This design was run with modified .lib files in place of the original ASAP7 PDK's. Gate delays, capacitances and power were changed (see the excerpt below), so these are not the results of the original ASAP7. The PDK's .lef, .gds and wire RC files are unchanged.

File: src/rtl/sr_cmd_conditioner.sv
// rtl/sr_cmd_conditioner.sv - SR flip-flop command conditioner: sync, debounce, edge detect, arbitrate, pulse with hold-off
// Optional conflict counter enabled by defining SRCMD_CONFLICT_CNT_EN.
module sr_cmd_conditioner #(
  parameter int DB_CYCLES    = 4,
  parameter int DB_W         = 3,
  parameter int HOLD_CYCLES  = 2,
  parameter int HOLD_W       = 2,
  parameter int PRIORITY_SET = 1,
  parameter int CONF_W       = 8
) (
  input  logic              clk,
  input  logic              reset,
  input  logic              set_in,
  input  logic              clr_in,
  output logic              s,
  output logic              r,
  output logic              busy
`ifdef SRCMD_CONFLICT_CNT_EN
  ,
  output logic [CONF_W-1:0] conflict_cnt
`endif
);

  typedef enum logic [1:0] {IDLE, PULSE, GAP} state_t;

  state_t            state;
  logic [1:0]        set_sync, clr_sync;
  logic [DB_W-1:0]   set_cnt, clr_cnt;
  logic              set_db, clr_db;
  logic              set_prev, clr_prev;
  logic              set_pend, clr_pend;
  logic [HOLD_W-1:0] hold_cnt;

  logic set_rise, clr_rise, set_req, clr_req;

  // A fresh rising edge is treated as a request in the same cycle it is seen,
  // so the pending flag does not add a cycle of latency when the FSM is idle.
  assign set_rise = set_db & ~set_prev;
  assign clr_rise = clr_db & ~clr_prev;
  assign set_req  = set_pend | set_rise;
  assign clr_req  = clr_pend | clr_rise;

  // Two-flop synchronisers for the raw asynchronous request levels
  always_ff @(posedge clk or posedge reset) begin
    if (reset) begin
      set_sync <= 2'b00;
      clr_sync <= 2'b00;
    end else begin
      set_sync <= {set_sync[0], set_in};
      clr_sync <= {clr_sync[0], clr_in};
    end
  end

  // Debounce: accept a new level only after DB_CYCLES consecutive disagreeing cycles
  always_ff @(posedge clk or posedge reset) begin
    if (reset) begin
      set_cnt <= '0;
      set_db  <= 1'b0;
      clr_cnt <= '0;
      clr_db  <= 1'b0;
    end else begin
      if (set_sync[1] == set_db) begin
        set_cnt <= '0;
      end else if (set_cnt == DB_W'(DB_CYCLES - 1)) begin
        set_db  <= set_sync[1];
        set_cnt <= '0;
      end else begin
        set_cnt <= set_cnt + DB_W'(1);
      end

      if (clr_sync[1] == clr_db) begin
        clr_cnt <= '0;
      end else if (clr_cnt == DB_W'(DB_CYCLES - 1)) begin
        clr_db  <= clr_sync[1];
        clr_cnt <= '0;
      end else begin
        clr_cnt <= clr_cnt + DB_W'(1);
      end
    end
  end

  // Edge history of the debounced levels
  always_ff @(posedge clk or posedge reset) begin
    if (reset) begin
      set_prev <= 1'b0;
      clr_prev <= 1'b0;
    end else begin
      set_prev <= set_db;
      clr_prev <= clr_db;
    end
  end

  // Arbitration FSM with registered pulse outputs and hold-off gap
  always_ff @(posedge clk or posedge reset) begin
    if (reset) begin
      state    <= IDLE;
      s        <= 1'b0;
      r        <= 1'b0;
      busy     <= 1'b0;
      set_pend <= 1'b0;
      clr_pend <= 1'b0;
      hold_cnt <= '0;
    end else begin
      s        <= 1'b0;
      r        <= 1'b0;
      set_pend <= set_req;
      clr_pend <= clr_req;
      case (state)
        IDLE: begin
          if (set_req && clr_req) begin
            // Loser of a simultaneous request is dropped, not deferred
            if (PRIORITY_SET != 0) s <= 1'b1;
            else                   r <= 1'b1;
            set_pend <= 1'b0;
            clr_pend <= 1'b0;
            busy     <= 1'b1;
            state    <= PULSE;
          end else if (set_req) begin
            s        <= 1'b1;
            set_pend <= 1'b0;
            busy     <= 1'b1;
            state    <= PULSE;
          end else if (clr_req) begin
            r        <= 1'b1;
            clr_pend <= 1'b0;
            busy     <= 1'b1;
            state    <= PULSE;
          end
        end
        PULSE: begin
          hold_cnt <= HOLD_W'(HOLD_CYCLES - 1);
          state    <= GAP;
        end
        GAP: begin
          if (hold_cnt == '0) begin
            busy  <= 1'b0;
            state <= IDLE;
          end else begin
            hold_cnt <= hold_cnt - HOLD_W'(1);
          end
        end
        default: begin
          busy  <= 1'b0;
          state <= IDLE;
        end
      endcase
    end
  end

`ifdef SRCMD_CONFLICT_CNT_EN
  logic conflict_hit;
  assign conflict_hit = (state == IDLE) & set_req & clr_req;

  // Saturating count of requests dropped by arbitration
  always_ff @(posedge clk or posedge reset) begin
    if (reset) begin
      conflict_cnt <= '0;
    end else if (conflict_hit && (conflict_cnt != '1)) begin
      conflict_cnt <= conflict_cnt + CONF_W'(1);
    end
  end
`endif

endmodule

File: config.mk
export PLATFORM = asap7
export DESIGN_NAME = sr_cmd_conditioner
export DESIGN_NICKNAME = d
export VERILOG_FILES = /design/src/rtl/sr_cmd_conditioner.sv
export SDC_FILE = /design/constraint.sdc
export NUM_CORES = 1
export LEC_CHECK = 0
export BUFFER_PORTS_ARGS = -buffer_cell BUFx4_ASAP7_75t_R
export CORE_MARGIN = 1
export CORE_UTILIZATION = 50
export CORNER = TC
export DETAILED_ROUTE_END_ITERATION = 12
export MAX_ROUTING_LAYER = M5
export PLACE_DENSITY = 0.8
export SYNTH_ARGS = -nofsm -noshare
export SYNTH_HDL_FRONTEND = slang
export SYNTH_SLANG_ARGS = --single-unit
export TC_NLDM_LIB_FILES = /design/modified/asap7sc7p5t_AO_RVT_TT_nldm_211120.lib /design/modified/asap7sc7p5t_INVBUF_RVT_TT_nldm_220122.lib /design/modified/asap7sc7p5t_OA_RVT_TT_nldm_211120.lib /design/modified/asap7sc7p5t_SIMPLE_RVT_TT_nldm_211120.lib /design/modified/asap7sc7p5t_SEQ_RVT_TT_nldm_220123.lib
File: constraint.sdc
# times in ps, capacitances in fF
create_clock -name clk -period 210 [get_ports clk]
set_input_delay 10.5 -clock clk [delete_from_list [all_inputs] [get_ports clk]]
set_output_delay 10.5 -clock clk [all_outputs]
set_load 2 [all_outputs]
File: asap7_excerpts/config.mk
# From asap7/config.mk (excerpt)
# The design's config.mk overrides what is set with ?=.
export DONT_USE_CELLS          = *x1p*_ASAP7* *xp*_ASAP7*
export DONT_USE_CELLS          += SDF* ICG*
export PLACE_DENSITY ?= 0.60
export MIN_ROUTING_LAYER       ?= M2
export MIN_CLK_ROUTING_LAYER   ?= M4
export MAX_ROUTING_LAYER       ?= M7
File: asap7_excerpts/tech.lef
# From asap7/lef/asap7_tech_1x_201209.lef (excerpt)
LAYER M2
  TYPE ROUTING ;
  DIRECTION HORIZONTAL ;
  WIDTH 0.018 ;
  PITCH 0.045 0.036 ;
END M2
LAYER M3
  TYPE ROUTING ;
  DIRECTION VERTICAL ;
  PITCH 0.036 ;
  WIDTH 0.018 ;
END M3
LAYER M4
  TYPE ROUTING ;
  DIRECTION HORIZONTAL ;
  PITCH 0.048 ;
  WIDTH 0.024 ;
END M4
LAYER M5
  TYPE ROUTING ;
  DIRECTION VERTICAL ;
  PITCH 0.048 ;
  WIDTH 0.024 ;
END M5
LAYER M6
  TYPE ROUTING ;
  DIRECTION HORIZONTAL ;
  PITCH 0.064 ;
  WIDTH 0.032 ;
END M6
LAYER M7
  TYPE ROUTING ;
  DIRECTION VERTICAL ;
  PITCH 0.064 ;
  WIDTH 0.032 ;
  TYPE ROUTING ;
  DIRECTION VERTICAL ;
END M7
# From asap7/lef/asap7sc7p5t_28_R_1x_220121a.lef (excerpt)
SITE asap7sc7p5t
  CLASS CORE ;
  SIZE 0.054 BY 0.270 ;
END asap7sc7p5t
File: asap7_excerpts/setRC.tcl
# From asap7/setRC.tcl (excerpt)
# Resistance in kohm and capacitance in fF, per um of wire. Final timing uses extracted values instead.
set_layer_rc -layer M2 -resistance 4.62311E-02 -capacitance 1.84542E-01
set_layer_rc -layer M3 -resistance 3.63251E-02 -capacitance 1.53955E-01
set_layer_rc -layer M4 -resistance 2.03083E-02 -capacitance 1.89434E-01
set_layer_rc -layer M5 -resistance 1.93005E-02 -capacitance 1.71593E-01
set_layer_rc -layer M6 -resistance 1.18619E-02 -capacitance 1.76146E-01
set_layer_rc -layer M7 -resistance 1.25311E-02 -capacitance 1.47030E-01
set_wire_rc -signal -resistance 3.23151E-02 -capacitance 1.73323E-01
set_wire_rc -clock -resistance 5.13971E-02 -capacitance 1.44549E-01
File: asap7_excerpts/modified/cells.lib
/* modified .lib: these are not the original PDK's values */
/* An excerpt, not the whole library; the values are the modified ones that the flow read. It holds,
   for a selection of cell families, the type with the most instances after synthesis (run 1). It
   also covers part of the worst setup path after synthesis (run 1). Some of that path's arcs have
   their delay table, with only the index points near the path's slews and loads. Of an arc's
   conditions, only those that set its delay on the path are kept. The other tables are samples, cut
   to their first index points. All files have the units and conditions of the first. Other cells,
   attributes and tables are omitted. */
/* /design/modified/asap7sc7p5t_AO_RVT_TT_nldm_211120.lib (modified) */
library (asap7sc7p5t_AO_RVT_TT_nldm_211120) {
  delay_model : table_lookup;
  capacitive_load_unit (1,ff);
  leakage_power_unit : "1pW";
  time_unit : "1ps";
  voltage_unit : "1V";
  input_threshold_pct_fall : 50;
  input_threshold_pct_rise : 50;
  nom_voltage : 0.7;
  output_threshold_pct_fall : 50;
  output_threshold_pct_rise : 50;
  slew_lower_threshold_pct_fall : 10;
  slew_lower_threshold_pct_rise : 10;
  slew_upper_threshold_pct_fall : 90;
  slew_upper_threshold_pct_rise : 90;
  lu_table_template (delay_template_7x7_x1) {
    variable_1 : input_net_transition;
    variable_2 : total_output_net_capacitance;
  }
  cell (AO221x1_ASAP7_75t_R) {
    area : 0.1458;
    pin (Y) {
      direction : output;
      function : "(A1 * A2) + (B1 * B2) + (C)";
      timing () {
        related_pin : "C";
        timing_sense : positive_unate;
        timing_type : combinational;
        when : "(A1 * !A2 * !B1 * !B2)";
        cell_rise (delay_template_7x7_x1) {
          index_1 ("5, 10");
          index_2 ("0.72, 1.44");
          values ( \
            "17.583, 20.7997", \
            "19.3438, 22.5561" \
          );
        }
      }
    }
    pin (A1) {
      direction : input;
      capacitance : 0.424719;
    }
    pin (A2) {
      direction : input;
      capacitance : 0.393845;
    }
    pin (B1) {
      direction : input;
      capacitance : 0.466052;
    }
    pin (B2) {
      direction : input;
      capacitance : 0.436459;
    }
    pin (C) {
      direction : input;
      capacitance : 0.433492;
    }
  }
  cell (AOI21x1_ASAP7_75t_R) {
    area : 0.11664;
    leakage_power () {
      value : 159.968;
    }
    pin (Y) {
      direction : output;
      function : "(!A1 * !B) + (!A2 * !B)";
    }
    pin (A1) {
      direction : input;
      capacitance : 1.00127;
    }
    pin (A2) {
      direction : input;
      capacitance : 0.86696;
    }
    pin (B) {
      direction : input;
      capacitance : 1.02093;
    }
  }
}
/* /design/modified/asap7sc7p5t_INVBUF_RVT_TT_nldm_220122.lib (modified) */
library (asap7sc7p5t_INVBUF_RVT_TT_nldm_211120) {
  lu_table_template (delay_template_7x7_x1) {
    variable_1 : input_net_transition;
    variable_2 : total_output_net_capacitance;
  }
  cell (BUFx3_ASAP7_75t_R) {
    area : 0.08748;
    leakage_power () {
      value : 294.676;
    }
    pin (Y) {
      direction : output;
      function : "A";
      timing () {
        related_pin : "A";
        timing_sense : positive_unate;
        timing_type : combinational;
        cell_rise (delay_template_7x7_x1) {
          index_1 ("5, 10, 20, 40");
          index_2 ("1.44, 2.88, 5.76");
          values ( \
            "11.6553, 13.4847, 16.6929", \
            "13.0021, 14.8224, 18.0286", \
            "15.5035, 17.3057, 20.4904", \
            "19.4766, 21.3324, 24.5704" \
          );
        }
      }
    }
    pin (A) {
      direction : input;
      capacitance : 0.667365;
    }
  }
  cell (INVx1_ASAP7_75t_R) {
    area : 0.04374;
    leakage_power () {
      value : 86.4584;
    }
    pin (Y) {
      direction : output;
      function : "!A";
      timing () {
        related_pin : "A";
        timing_sense : negative_unate;
        timing_type : combinational;
        cell_rise (delay_template_7x7_x1) {
          index_1 ("5, 10, 20");
          index_2 ("0.72, 1.44");
          values ( \
            "6.63086, 9.4476", \
            "8.35139, 11.1513", \
            "11.1295, 14.6579" \
          );
        }
      }
    }
    pin (A) {
      direction : input;
      capacitance : 0.508341;
    }
  }
}
/* /design/modified/asap7sc7p5t_OA_RVT_TT_nldm_211120.lib (modified) */
library (asap7sc7p5t_OA_RVT_TT_nldm_211120) {
  lu_table_template (delay_template_7x7_x1) {
    variable_1 : input_net_transition;
    variable_2 : total_output_net_capacitance;
  }
  cell (OA211x2_ASAP7_75t_R) {
    area : 0.11664;
    leakage_power () {
      value : 378.686;
    }
    pin (Y) {
      direction : output;
      function : "(A1 * B * C) + (A2 * B * C)";
      timing () {
        related_pin : "A2";
        timing_sense : positive_unate;
        timing_type : combinational;
        cell_rise (delay_template_7x7_x1) {
          index_1 ("10, 20, 40");
          index_2 ("1.44, 2.88, 5.76");
          values ( \
            "39.3377, 45.3788, 55.449", \
            "43.7863, 49.8729, 59.9323", \
            "51.988, 57.993, 68.0776" \
          );
        }
      }
    }
    pin (A1) {
      direction : input;
      capacitance : 0.497854;
    }
    pin (A2) {
      direction : input;
      capacitance : 0.527246;
    }
    pin (B) {
      direction : input;
      capacitance : 0.401688;
    }
    pin (C) {
      direction : input;
      capacitance : 0.412543;
    }
  }
}
/* /design/modified/asap7sc7p5t_SIMPLE_RVT_TT_nldm_211120.lib (modified) */
library (asap7sc7p5t_SIMPLE_RVT_TT_nldm_211120) {
  lu_table_template (delay_template_7x7_x1) {
    variable_1 : input_net_transition;
    variable_2 : total_output_net_capacitance;
  }
  power_lut_template (power_template_7x7_x1) {
    variable_1 : input_transition_time;
    variable_2 : total_output_net_capacitance;
  }
  cell (AND2x2_ASAP7_75t_R) {
    area : 0.08748;
    leakage_power () {
      value : 245.649;
    }
    pin (Y) {
      direction : output;
      function : "(A * B)";
      timing () {
        related_pin : "A";
        timing_sense : positive_unate;
        timing_type : combinational;
        cell_rise (delay_template_7x7_x1) {
          index_1 ("5, 10");
          index_2 ("1.44, 2.88");
          values ( \
            "24.3308, 28.8174", \
            "25.8474, 30.3205" \
          );
        }
      }
      internal_power () {
        related_pin : "B";
        rise_power (power_template_7x7_x1) {
          index_1 ("5, 10");
          index_2 ("1.44, 2.88");
          values ( \
            "0.248638, 0.259894", \
            "0.243835, 0.254968" \
          );
        }
      }
    }
    pin (A) {
      direction : input;
      capacitance : 0.401161;
    }
    pin (B) {
      direction : input;
      capacitance : 0.436847;
    }
  }
  cell (MAJx2_ASAP7_75t_R) {
    area : 0.13122;
    leakage_power () {
      value : 332.323;
    }
    pin (Y) {
      direction : output;
      function : "(A * B) + (A * C) + (B * C)";
      timing () {
        related_pin : "A";
        timing_sense : positive_unate;
        timing_type : combinational;
        cell_rise (delay_template_7x7_x1) {
          index_1 ("5, 10, 20");
          index_2 ("1.44, 2.88");
          values ( \
            "27.4762, 32.3518", \
            "29.3465, 34.2124", \
            "33.4478, 38.2947" \
          );
        }
      }
    }
    pin (A) {
      direction : input;
      capacitance : 0.651404;
    }
    pin (B) {
      direction : input;
      capacitance : 1.2292;
    }
    pin (C) {
      direction : input;
      capacitance : 1.04532;
    }
  }
  cell (NAND2x1_ASAP7_75t_R) {
    area : 0.08748;
    leakage_power () {
      value : 146.889;
    }
    pin (Y) {
      direction : output;
      function : "(!A) + (!B)";
      timing () {
        related_pin : "A";
        timing_sense : negative_unate;
        timing_type : combinational;
        cell_rise (delay_template_7x7_x1) {
          index_1 ("5, 10, 20");
          index_2 ("0.72, 1.44, 2.88");
          values ( \
            "12.9714, 16.6766, 23.9035", \
            "15.1156, 18.9425, 26.1453", \
            "19.6884, 23.4431, 30.7351" \
          );
        }
      }
    }
    pin (A) {
      direction : input;
      capacitance : 0.762441;
    }
    pin (B) {
      direction : input;
      capacitance : 0.762555;
    }
  }
  cell (NOR2x1_ASAP7_75t_R) {
    area : 0.08748;
    leakage_power () {
      value : 106.682;
    }
    pin (Y) {
      direction : output;
      function : "(!A * !B)";
      timing () {
        related_pin : "A";
        timing_sense : negative_unate;
        timing_type : combinational;
        cell_rise (delay_template_7x7_x1) {
          index_1 ("5, 10");
          index_2 ("0.72, 1.44, 2.88");
          values ( \
            "13.4844, 17.5607, 25.5911", \
            "15.669, 19.7775, 27.8496" \
          );
        }
      }
    }
    pin (A) {
      direction : input;
      capacitance : 1.07146;
    }
    pin (B) {
      direction : input;
      capacitance : 1.08838;
    }
  }
  cell (OR3x1_ASAP7_75t_R) {
    area : 0.08748;
    leakage_power () {
      value : 170.901;
    }
    pin (Y) {
      direction : output;
      function : "(A) + (B) + (C)";
      timing () {
        related_pin : "A";
        timing_sense : positive_unate;
        timing_type : combinational;
        cell_rise (delay_template_7x7_x1) {
          index_1 ("5, 10");
          index_2 ("0.72, 1.44");
          values ( \
            "12.7725, 15.7104", \
            "14.3812, 17.3135" \
          );
        }
      }
    }
    pin (A) {
      direction : input;
      capacitance : 0.585594;
    }
    pin (B) {
      direction : input;
      capacitance : 0.547531;
    }
    pin (C) {
      direction : input;
      capacitance : 0.547815;
    }
  }
  cell (TIEHIx1_ASAP7_75t_R) {
    area : 0.04374;
    leakage_power () {
      value : 1.47308;
    }
    pin (H) {
      direction : output;
      function : "1";
    }
  }
  cell (XOR2x2_ASAP7_75t_R) {
    area : 0.16038;
    leakage_power () {
      value : 349.371;
    }
    pin (Y) {
      direction : output;
      function : "(A * !B) + (!A * B)";
      timing () {
        related_pin : "A";
        timing_sense : positive_unate;
        timing_type : combinational;
        when : "!B";
        cell_rise (delay_template_7x7_x1) {
          index_1 ("5, 10, 20");
          index_2 ("1.44, 2.88");
          values ( \
            "22.3974, 26.1959", \
            "23.5703, 27.3662", \
            "25.7451, 29.5233" \
          );
        }
      }
      internal_power () {
        related_pin : "B";
        when : "!A";
        rise_power (power_template_7x7_x1) {
          index_1 ("5, 10, 20");
          index_2 ("1.44, 2.88, 5.76");
          values ( \
            "0.229748, 0.236933, 0.246118", \
            "0.226497, 0.234079, 0.243391", \
            "0.223263, 0.230014, 0.235422" \
          );
        }
      }
    }
    pin (A) {
      direction : input;
      capacitance : 0.699836;
    }
    pin (B) {
      direction : input;
      capacitance : 0.738744;
    }
  }
}
/* /design/modified/asap7sc7p5t_SEQ_RVT_TT_nldm_220123.lib (modified) */
library (asap7sc7p5t_SEQ_RVT_TT_nldm_220123) {
  lu_table_template (delay_template_7x7) {
    variable_1 : input_net_transition;
    variable_2 : total_output_net_capacitance;
  }
  power_lut_template (passive_power_template_7x1) {
    variable_1 : input_transition_time;
  }
  cell (DFFASRHQNx1_ASAP7_75t_R) {
    area : 0.37908;
    leakage_power () {
      value : 565.568;
    }
    pin (QN) {
      direction : output;
      function : "IQN";
      timing () {
        related_pin : "CLK";
        timing_sense : non_unate;
        timing_type : rising_edge;
        cell_fall (delay_template_7x7) {
          index_1 ("5, 10");
          index_2 ("2.88, 5.76");
          values ( \
            "82.0036, 98.3873", \
            "84.1134, 100.497" \
          );
        }
      }
    }
    pin (CLK) {
      direction : input;
      capacitance : 0.453641;
      internal_power () {
        when : "(!D * !RESETN * !SETN * !QN)";
        rise_power (passive_power_template_7x1) {
          index_1 ("5, 10");
          values ( \
            "0.37916, 0.375033" \
          );
        }
      }
    }
    pin (D) {
      direction : input;
      capacitance : 0.550445;
    }
    pin (RESETN) {
      direction : input;
      capacitance : 0.724994;
    }
    pin (SETN) {
      direction : input;
      capacitance : 1.05786;
    }
    ff (IQN,IQNN) {
      clear : "!SETN";
      clocked_on : "CLK";
      next_state : "!D";
      preset : "!RESETN";
    }
  }
}
Results with the modified .lib:
Yosys cells after proc, flatten, opt, wreduce, memory -nomap -nowiden
Cells that the tools add are included.

storage, ports and cells
  register bits after elaboration = 23
  bits of input ports = 4
  logic and storage cells = 72
  output and inout port bits = 3

operators by class
  bitwise gates (word level) = 9
  add/subtract/negate cells = 3
  equality and inequality tests = 9
  reductions and logical operators = 9
  mux-type cells = 27

operators with widths
  cell                 number
  $mux 1               15
  $mux 3               4
  $mux 2               5
  $reduce_and 2->1     4
  $add 3x1->3 const B  2
  $eq 3x2->1 const B   2
  $pmux 2 s3           1
  $not 1->1            5
  $logic_not 2->1      2
  $ne 2x2->1 const B   2
  $ne 4x4->1 const B   1
  $pmux 2 s2           1
  $pmux 1 s3           1
  $reduce_and 3->1     1
  $and 1x1->1          2
  $eq 1x1->1           2
  $eq 2x1->1 const B   1
  $eq 2x2->1 const B   1
  $or 1x1->1           2
  $reduce_bool 2->1    1
  $sub 2x1->2 const B  1
  $logic_and 1x1->1    1

Longest topological paths before layout
Gate-level depths: netlist (run 1).

  depth after elaboration = 7
  mapped depth = 6

Worst setup path after synthesis (run 1)
No wires, ideal clock.

  kind = register to register
  from = register set_db
  to = register busy
  required time = 187.8 ps
  path buffers = 2
  arrival time = 206.4 ps
  slack = -18.6 ps
  clock period less this slack = 228.6 ps
  cell stages (with the launch flop) = 6
  cells stage by stage = DFFASRHQNx1 -> OAI21x1 -> OA211x2 -> BUFx3 -> AO221x1 -> BUFx3

on the way
  cells in the longest elaborated chain, start to end = 5
  elaborated cells between the ends (all ways) = 8
  those cells by class = eq/ne: 1; mux: 3; bitwise: 2; reduce/logical: 2

ends and longest elaborated chain
  what                                            RTL line  RTL
  start, declared                                 29        logic set_db, clr_db;
  start signal, assigned                          65        set_db <= set_sync[1];
  $and 1x1->1 (*)                                 38        assign set_rise = set_db & ~set_prev;
  $or 1x1->1 (*)                                  40        assign set_req = set_pend | set_rise;
  $mux 1 or $logic_and 1x1->1 (tied branches)     118, 110
  $mux 1 or $ne 4x4->1 (tied branches)            -
  $pmux 1 s3 or $reduce_and 3->1 (tied branches)  -
  end signal, assigned                            116       busy <= 1'b1;
  end signal, assigned                            121       busy <= 1'b1;
  end signal, assigned                            126       busy <= 1'b1;
  end, declared                                   17        output logic busy

Every way passes the cells marked *; elsewhere a longest branch is shown, timed or not.
A chain may end at the register's enable or synchronous reset.

Final worst setup path (run 1)
  from = register clr_pend
  to = register busy

on the way
  cells in the longest elaborated chain, start to end = 4
  elaborated cells between the ends (all ways) = 6
  those cells by class = eq/ne: 1; mux: 2; bitwise: 1; reduce/logical: 2

ends and longest elaborated chain
  what                                                             RTL line  RTL
  start, declared                                                  31        logic set_pend, clr_pend;
  start signal, assigned                                           107       clr_pend <= clr_req;
  $or 1x1->1 (*)                                                   41        assign clr_req = clr_pend | clr_rise;
  $logic_and 1x1->1                                                110       if (set_req && clr_req) begin
  $ne 4x4->1 (no source line) or $mux 1 (tied branches)            -
  $reduce_and 3->1 (no source line) or $pmux 1 s3 (tied branches)  -

Marks and branches as above.

Use of the excerpt's cells after synthesis (run 1)
instances and area
  library cell                  number  total area (µm²)
  DFFASRHQNx1                   23      8.719
  INVx1                         14      0.612
  AND2x2                        9       0.787
  XOR2x2                        4       0.642
  OA211x2                       3       0.350
  NAND2x1                       3       0.262
  NOR2x1                        3       0.262
  AOI21x1                       2       0.233
  BUFx3                         2       0.175
  OR3x1                         2       0.175
  AO221x1                       1       0.146
  MAJx2                         1       0.131
  TIEHIx1                       1       0.044
  types not in the excerpt (7)  9       0.962
  total                         77      13.501

Cell delays on the worst setup path before layout (run 1)
No wires, ideal clock.

launch
  kind = register to register
  launch clock arrival = 0.0 ps

arcs
  library cell  timing arc  edge in and out  input slew (ps)  fanout  output load (fF)  arc delay (ps)
  DFFASRHQNx1   CLK to QN   rise to fall     0.0              5       3.81              85.2
  OAI21x1       A2 to Y     fall to rise     53.8             2       0.93              30.2
  OA211x2       A2 to Y     rise to rise     34.2             1       0.67              46.4
  BUFx3         A to Y      rise to rise     17.2             2       0.98              14.2
  AO221x1       C to Y      rise to rise     5.9              1       0.67              17.7
  BUFx3         A to Y      rise to rise     13.7             1       0.55              12.8

at the end point
  arrival time = 206.4 ps
  required time = 187.8 ps
  slack = -18.6 ps

Results with the modified .lib:
==> impl_metrics.json, run 1 <==
{
  "dieHeight_um": 7.20,
  "grt_pass1_vias": 738,
  "synth_area_um2": 13.5,
  "path_class": "register to register",
  "nets": 127,
  "drt_drc_violations_left": 0,
  "insertion_delay_ps": 37,
  "grt.m3_usage_pct": 9.93,
  "clock-sinks": 23,
  "status": "finished clean",
  "clock.fmax_mhz": 4940,
  "clock_tree.buffer_depth": 2,
  "die_x_um": 7.20,
  "multi_input_area_um2": 3.78,
  "synthDistinctLibCells": 20,
  "min_period_over_period_pct": 96.5,
  "hold_path.class": "primary input to register",
  "use_m4_pct": 1.64,
  "ctsHtreeMaxLevel": 1,
  "worst_ep_arrival_time_ps": 235,
  "maxSlewHeadroom_pct": 81.9,
  "totalPowerFinal_mw": 0.525,
  "initial_core_util_pct": 54.2,
  "path_clk_slew_ps": 29,
  "worstHoldPathCells": 4,
  "worst-path-max-fanout": 2,
  "worst_path_max_delay_cell": "DFFASRHQNx1",
  "setup_viol": 0,
  "totalWireLength_um": 166,
  "drv_cap": 0,
  "io_buffers": 6,
  "finalClockSkew_ps": 3.77,
  "design.core.area_um2": 24.9,
  "grt_overflow": 0,
  "endpoint_kind": "register",
  "wl_per_cell_um": 1.05,
  "ant_nets": 0,
  "postLayoutCoreUtil_pct": 69.8,
  "critPathMaxStageDelay_ps": 85,
  "ys_seq_elements": 23,
  "vias_per_cell": 4.73,
  "timing.hold.ws_ps": 5.33,
  "ir_worst_vdd_mv": 10.7,
  "antenna_cells": 0,
  "cp.buffers_inverters": 1,
  "drive_above_1_share_pct": 36.1,
  "grt_pass1_wl_um": 304,
  "io_pins": 7,
  "crit_family": "compound AO/OA/AOI/OAI gates",
  "reg2reg_from": "clr_pend",
  "syn2layout_area_growth_pct": 28.9,
  "reg2reg_to": "busy",
  "p_leak_nw": 17.5,
  "vias": 748,
  "synth_top_area_share_pct": 64.6,
  "synthTopCellsByArea": "DFFASRHQNx1, AND2x2, XOR2x2",
  "rsz0062_at_grt": "false",
  "cts_root_buffer": "BUFx2",
  "synth.largest_area_cell": "DFFASRHQNx1",
  "fillCellCount": 118,
  "cts_buffers": 3,
  "design_area_um2": 17.4,
  "rrSetupSlack_ps": 7,
  "cts_resized": 0,
  "tightest_slew_ps": 57.9,
  "period_minus_slack_ps": 203,
  "synthCells": 77,
  "final-hold-violation-count": 0,
  "rows": 18,
  "drt-initial-drc-count": 26,
  "gp_congestion": 0.525,
  "firstDrtPassIters": 2,
  "hold_path_end": "set_sync[0]",
  "setup_tns_ps": 0,
  "cts_tree": "done",
  "ff2ff_path_depth": 4,
  "slew_viol_final": 0,
  "grt_start_max_net_pins": 24,
  "dieArea_um2": 51.8,
  "avgSynthCellArea_um2": 0.175,
  "synth_warnings": 1,
  "worst_setup_path_start_kind": "register",
  "path_cells": "INVx5, AO21x1, OA211x2, AO221x1",
  "ff_latch_area_um2": 8.72,
  "top_usage_layer": "M3",
  "place_area_um2": 16.4,
  "synth_seq_area_share_pct": 64.6,
  "grt_use_total_pct": 6.09,
  "dp_hpwl_um": 121,
  "hp-start": "set_in",
  "m2_usage_pct": 9.25,
  "power_density_nw_per_um2": 30100,
  "layout_common_cells": "DFFASRHQNx1, TIEHIx1, INVx1",
  "required_ps": 242
}
## layer usage
metal,wire length [um],up-vias
M1,-,301
M2,60,416
M3,89,25
M4,9,6
M5,6,0
M6,0,0
M7,0,-
## area by class of cell
cell class	instances	area share, %
Tie cell	23	5.78
Clock buffer	3	1.26
Clock inverter	1	0.251
Tap cell	36	6.03
Sequential cell	23	50.1
Timing Repair Buffer	21	10.4
Inverter	16	4.52
Multi-Input combinational cell	35	21.7
## power by group
part	internal, mW	switching (mW)	leakage, nW
clock network	0.0122	0.0367	0.338
logic	0.126	0.0789	9.57
registers	0.243	0.0272	7.60
## synth_stat cells (all sizes together)
master and n:
INV 16, OR3 2, AO221 1, AOI21 2
BUF 2, OA211 3, MAJ 1, AO21 2
TIEHI 1, OA21 1, OAI21 2, NOR2 3
AOI211 1, DFFASRHQN 23, AND2 9, NAND2 3
XOR2 4, AND4 1
## how the worst max path moves through the flow
stage                         from     endpoint  slack, ps  cells past startpoint
after global placement    state[1]  hold_cnt[0]         10                      4
after detailed placement  state[1]  hold_cnt[0]          5                      4
final                     clr_pend         busy          7                      4
after CTS                 state[1]  hold_cnt[0]        0.8                      4
after floorplan             set_db         busy        -19                      5
after global routing        clr_db         busy          1                      4
## per-stage QoR
stage | instances | worst slack (ps)
4_1_cts | 156 | 0.784
3_3_place_gp | 144 | 9.83
6_report | 158 | 7.42
5_1_grt | 158 | 1.07
2_1_floorplan | 99 | -18.6
3_5_place_dp | 144 | 5.32
## tightest hold or removal path: cells and delay by family
family                 cells  cell delay [ps]
buffers and inverters      4               55
## sequential cells by signal (all words and copies together) (netlist names)
signal / count
set_pend: 1
clr_cnt: 3
set_cnt: 3
r: 1
s: 1
set_db: 1
clr_db: 1
set_prev: 1
clr_prev: 1
hold_cnt: 2
busy: 1
clr_sync: 2
state: 2
clr_pend: 1
set_sync: 2
## logic make-up (layout without fill, tap and decap cells)
| group | after synthesis | count (layout) | share of synthesized area [%] |
|---|---|---|---|
| compound gates | 12 | 12 | 10.5 |
| xor+xnor | 4 | 4 | 4.75 |
| fa+ha+maj | 1 | 1 | 0.972 |
| buf+inv | 18 | 41 | 7.13 |
| flops | 23 | 23 | 64.6 |
| other cells | 1 | 23 | 0.324 |
| simple gates | 18 | 18 | 11.8 |
## timing repair
item                                    4_1_cts  5_1_grt
hold endpoints to repair                     25        0
hold buffers                                  8        0
setup buffers                                 0        2
endpoints found under the setup margin        0        2
No activity file was read; power rests on OpenSTA's default activity.
==> inputs of run 2 (changes only) <==
--- a/config.mk
+++ b/config.mk
@@ -12,6 +12,7 @@
 export DETAILED_ROUTE_END_ITERATION = 12
 export MAX_ROUTING_LAYER = M5
 export PLACE_DENSITY = 0.8
+export REMOVE_ABC_BUFFERS = 1
 export SYNTH_ARGS = -nofsm -noshare
 export SYNTH_HDL_FRONTEND = slang
 export SYNTH_SLANG_ARGS = --single-unit
Results with the modified .lib:
==> run 2 against run 1 <==
Net effect:
- worst hold slack better by 0.14 ps
- via count up 1.5%
- sequential cell count unchanged
- sequential power about the same
- cell count down 0.63%
- global-route usage up 0.31 points
- maximum frequency down 1.7%
- clock skew down 0.38 ps
==> impl_metrics.json, run 2 (synthesis results as in run 1) <==
{
  "cts_tree": "done",
  "vias_per_cell": 4.83,
  "dieHeight_um": 7.20,
  "combPwrFrac_pct": 37.7,
  "dieArea_um2": 51.8,
  "cts_root_buffer": "BUFx2",
  "grt_use_total_pct": 6.40,
  "clock_tree.buffer_depth": 2,
  "initial_core_util_pct": 54.2,
  "io_pins": 7,
  "clock-sinks": 23,
  "ctsHtreeMaxLevel": 1,
  "status": "finished clean",
  "nets": 126,
  "p_int_mw": 0.393,
  "endpoint_kind": "register",
  "rsz0062_at_grt": "false",
  "place_area_um2": 16.4,
  "pwr-share-clk_pct": 12.1,
  "layout_common_cells": "DFFASRHQNx1, TIEHIx1, INVx1",
  "grt_pass1_vias": 749,
  "min_period_over_period_pct": 98.1,
  "insertion_delay_ps": 36,
  "maxSlewHeadroom_pct": 81.6,
  "required_ps": 242,
  "hold_path.class": "primary input to asynchronous set/reset pin",
  "worst_setup_path_start_kind": "register",
  "design_area_um2": 17.5,
  "finalClockSkew_ps": 3.39,
  "tightest_slew_ps": 58.9,
  "timing.hold.ws_ps": 5.47,
  "period_minus_slack_ps": 206,
  "antenna_cells": 0,
  "p_leak_nw": 17.8,
  "vias": 759,
  "ir_worst_vdd_mv": 11.1,
  "final-hold-violation-count": 0,
  "largestRegisters": "clr_cnt x3, set_cnt x3",
  "firstDrtPassIters": 2,
  "switching_share_pct": 26.9,
  "seq_power_share_pct": 50.3,
  "totalWireLength_um": 173,
  "drt-initial-drc-count": 20,
  "worst_ep_arrival_time_ps": 238,
  "setup_viol": 0,
  "drv_cap": 0,
  "grt_start_max_net_pins": 24,
  "rows": 18,
  "grt_pass1_wl_um": 319,
  "syn2layout_area_growth_pct": 29.5,
  "power_density_nw_per_um2": 30700,
  "rrSetupSlack_ps": 4,
  "reg2reg_from": "clr_pend",
  "totalPowerFinal_mw": 0.537,
  "dp_hpwl_um": 127,
  "ff2ff_path_depth": 4,
  "cts_resized": 0,
  "clock.fmax_mhz": 4850,
  "ant_nets": 0,
  "path_class": "register to register",
  "worstSetupStartpoint": "clr_pend",
  "switching_power_mw": 0.145,
  "cts_buffers": 3,
  "die_x_um": 7.20,
  "gp_congestion": 0.524,
  "postLayoutCoreUtil_pct": 70.1,
  "drt_drc_violations_left": 0,
  "grt_overflow": 0,
  "path_clk_slew_ps": 29,
  "design.core.area_um2": 24.9,
  "slew_viol_final": 0,
  "endpoint": "busy",
  "wl_per_cell_um": 1.10,
  "io_buffers": 6,
  "drive_above_1_share_pct": 36.4,
  "worst-path-max-fanout": 3,
  "reg2reg_to": "busy"
}
run 2: worst max-delay path: stages (launching register included):
cell and delay, ps:
DFFASRHQNx1 86, INVx5 8, AO21x1 26, OA211x2 50, AO221x1 32
run 2: worst min-delay path by stage:
stage | startpoint | end
floorplan | clr_in | clr_sync[0]
global placement | clr_in | clr_sync[0]
detailed placement | clr_in | clr_sync[0]
CTS | clr_in | clr_sync[0]
global route | clr_in | clr_sync[0]
finish | reset | set_cnt[0]
run 2: what timing repair did:
item / in CTS / in global routing
setup endpoints to repair: 0 / 2
setup buffers: 0 / 1
hold buffers: 8 / 0
hold endpoints to repair: 25 / 0
run 2: through the flow:
stage | setup WS, ps | std cells | setup TNS, ps
global route | 0.112 | 157 | 0
finish | 3.94 | 157 | 0
global placement | 10.1 | 144 | 0
floorplan | -1.09 | 97 | -1.09
detailed placement | 7.93 | 144 | 0
CTS | 3.34 | 156 | 0
run 2: cell type report:
| type | count | area, um^2 |
|---|---|---|
| clock buffers | 4 | 0.423 |
| well taps | 36 | 1.05 |
| inverters | 16 | 0.787 |
| fillers | 130 | 7.45 |
| repair buffers | 20 | 1.72 |
| flip-flops and latches | 23 | 8.72 |
| multi-input cells | 35 | 3.78 |
| tie cells | 23 | 1.01 |
run 2: power groups by stage:
| stage | Combinational [mW] | Sequential (mW) | Clock, mW |
|---|---|---|---|
| 5_1_grt | 0.213 | 0.273 | 0.0699 |
| 4_1_cts | 0.198 | 0.273 | 0.0656 |
| 2_1_floorplan | 0.152 | 0.281 | 0 |
| 6_report | 0.202 | 0.270 | 0.0649 |
| 3_5_place_dp | 0.194 | 0.278 | 0 |
| 3_3_place_gp | 0.190 | 0.276 | 0 |
run 2: metal layers:
layer / track usage [%] / wire (um) / part of all wire [%]
M7: - / 0 / 0
M6: - / 0 / 0
M5: 2.01 / 5 / 2.9
M4: 1.48 / 11 / 6.4
M3: 10.8 / 98 / 57
M2: 9.58 / 58 / 34
==> inputs of run 3 (changes only) <==
--- a/config.mk
+++ b/config.mk
@@ -9,9 +9,10 @@
 export CORE_MARGIN = 1
 export CORE_UTILIZATION = 50
 export CORNER = TC
+export CTS_BUF_LIST = BUFx4_ASAP7_75t_R BUFx8_ASAP7_75t_R
 export DETAILED_ROUTE_END_ITERATION = 12
-export MAX_ROUTING_LAYER = M5
 export PLACE_DENSITY = 0.8
+export RECOVER_POWER = 100
 export REMOVE_ABC_BUFFERS = 1
 export SYNTH_ARGS = -nofsm -noshare
 export SYNTH_HDL_FRONTEND = slang
Results with the modified .lib:
==> run 3 against run 2 <==
Net effect:
- die area did not move
- via count decreased by 1.3%
- sequential cell count unchanged
- clock power shrank 8.2%
- non-clock buffer count stayed put
- combinational power barely moved
- critical path depth unchanged
- global-route usage fell by 1.5 points
- clock skew down 1.5 ps
- clock-buffer cell count down 1
- maximum frequency rose by 1.3%
- critical path type unchanged
==> impl_metrics.json, run 3 (synthesis results as in run 1) <==
{
  "grt.m3_usage_pct": 10.6,
  "tightest_slew_ps": 71.4,
  "endpoint_kind": "register",
  "gp_congestion": 0.470,
  "m2_usage_pct": 9.26,
  "clock-sinks": 23,
  "antenna_cells": 0,
  "drive_above_1_share_pct": 36.4,
  "drt-initial-drc-count": 33,
  "clock.fmax_mhz": 4920,
  "critPathMaxStageDelay_ps": 82,
  "ctsHtreeMaxLevel": 1,
  "min_period_over_period_pct": 96.8,
  "dieHeight_um": 7.20,
  "final_cells": 157,
  "cts_tree": "done",
  "rsz0062_at_grt": "false",
  "io_pins": 7,
  "worst-path-max-fanout": 3,
  "route.m3.wl_um": 97,
  "grt_overflow": 0,
  "vias_per_cell": 4.77,
  "period_minus_slack_ps": 203,
  "required_ps": 244,
  "cts_root_buffer": "BUFx4",
  "dieArea_um2": 51.8,
  "grt_pass1_wl_um": 315,
  "vias": 749,
  "grt_use_total_pct": 4.89,
  "place_area_um2": 16.4,
  "insertion_delay_ps": 39,
  "p_leak_nw": 17.4,
  "design.core.area_um2": 24.9,
  "cts_buffers": 3,
  "syn2layout_area_growth_pct": 28.6,
  "path_clk_slew_ps": 18,
  "initial_core_util_pct": 54.2,
  "cts_resized": 0,
  "fillCellCount": 130,
  "layout_common_cells": "DFFASRHQNx1, TIEHIx1, INVx1",
  "grt_pass1_vias": 746,
  "clock_tree.buffer_depth": 2,
  "worst_ep_arrival_time_ps": 237,
  "rows": 18,
  "use_m4_pct": 1.64,
  "dp.cells": 144,
  "nets": 126,
  "slew_viol_final": 0,
  "wl_m4_um": 9,
  "dp_hpwl_um": 131,
  "hold_path.class": "primary input to register",
  "wl_m2_um": 61,
  "design_area_um2": 17.4,
  "totalWireLength_um": 173,
  "drv_cap": 0,
  "power_density_nw_per_um2": 30500,
  "drt_drc_violations_left": 0,
  "die_x_um": 7.20,
  "ir_worst_vdd_mv": 12.1,
  "maxSlewHeadroom_pct": 77.7,
  "firstDrtPassIters": 2,
  "setup_viol": 0,
  "final-hold-violation-count": 0,
  "grt_start_max_net_pins": 24,
  "top_usage_layer": "M3",
  "timing.hold.ws_ps": 6.93,
  "worst_setup_path_start_kind": "register",
  "status": "finished clean",
  "worst_path_max_delay_cell": "DFFASRHQNx1",
  "totalPowerFinal_mw": 0.529,
  "ant_nets": 0,
  "finalClockSkew_ps": 1.87,
  "path_cells": "INVx5, AO21x1, OA211x2, AO221x1",
  "path_class": "register to register",
  "largestRegisters": "clr_cnt x3, set_cnt x3",
  "io_buffers": 6,
  "wl_per_cell_um": 1.10
}
==> run 3: cell types whose count changed in the layout (fill, tap and decap cells not counted), sizes merged <==
cell,change
BUF,-1
INV,+1
==> run 3: worst max-delay path, delay by kind of cell, from the launching register on <==
kind	cells	cell delay, ps
AOI/OAI and AO/OA	3	106
buffers and inverters	1	8
DFF	1	82
==> run 3: what timing repair did <==
item | 4_1_cts | 5_1_grt
hold buffers | 8 | 0
endpoints found under the setup margin | 0 | 1
setup buffers | 0 | 1
hold endpoints to repair | 25 | 0
==> run 3: metal layers <==
metal	vias up	part of all wire [%]
M3	24	56
M7	-	0
M1	299	-
M2	420	35
M4	6	5.2
M5	0	2.9
M6	0	0
==> run 3: layout make-up <==
| cell class | count | area (um^2) | share of cell area (%) |
|---|---|---|---|
| clock inverter | 1 | 0.0729 | 0.420 |
| inverter | 16 | 0.787 | 4.53 |
| tie | 23 | 1.01 | 5.79 |
| timing repair buffer | 20 | 1.65 | 9.49 |
| clock buffer | 3 | 0.306 | 1.76 |
| sequential | 23 | 8.72 | 50.2 |
| tap | 36 | 1.05 | 6.05 |
| multi-input combinational | 35 | 3.78 | 21.7 |
==> run 3: final timing paths <==
check | end | start | cells past startpoint | slack, ps
max | busy | clr_pend | 4 | 7
min | set_sync[0] | set_in | 4 | 7
min in group asynchronous | set_cnt[0] | reset | 5 | 13
min reg2reg | clr_sync[1] | clr_sync[0] | 1 | 54
max reg2reg | busy | clr_pend | 4 | 7
max in group asynchronous | state[0] | reset | 5 | 173
==> run 3: stage by stage <==
step / setup TNS, ps / util, % / setup WS (ps)
floorplan: -1.09 / - / -1.09
global placement: 0 / 65.7 / 10.2
detailed placement: 0 / 65.7 / 7.79
CTS: 0 / 69.6 / 4.39
global route: 0 / 69.6 / 2.65
finish: 0 / 69.6 / 6.63
==> run 3: report_power, final <==
part	leakage [nW]	switching, mW	internal [mW]	total (mW)
combinational	9.15	0.0790	0.120	0.199
clock	0.645	0.0380	0.0216	0.0596
sequential	7.60	0.0268	0.244	0.271
total	17.4	0.144	0.385	0.529
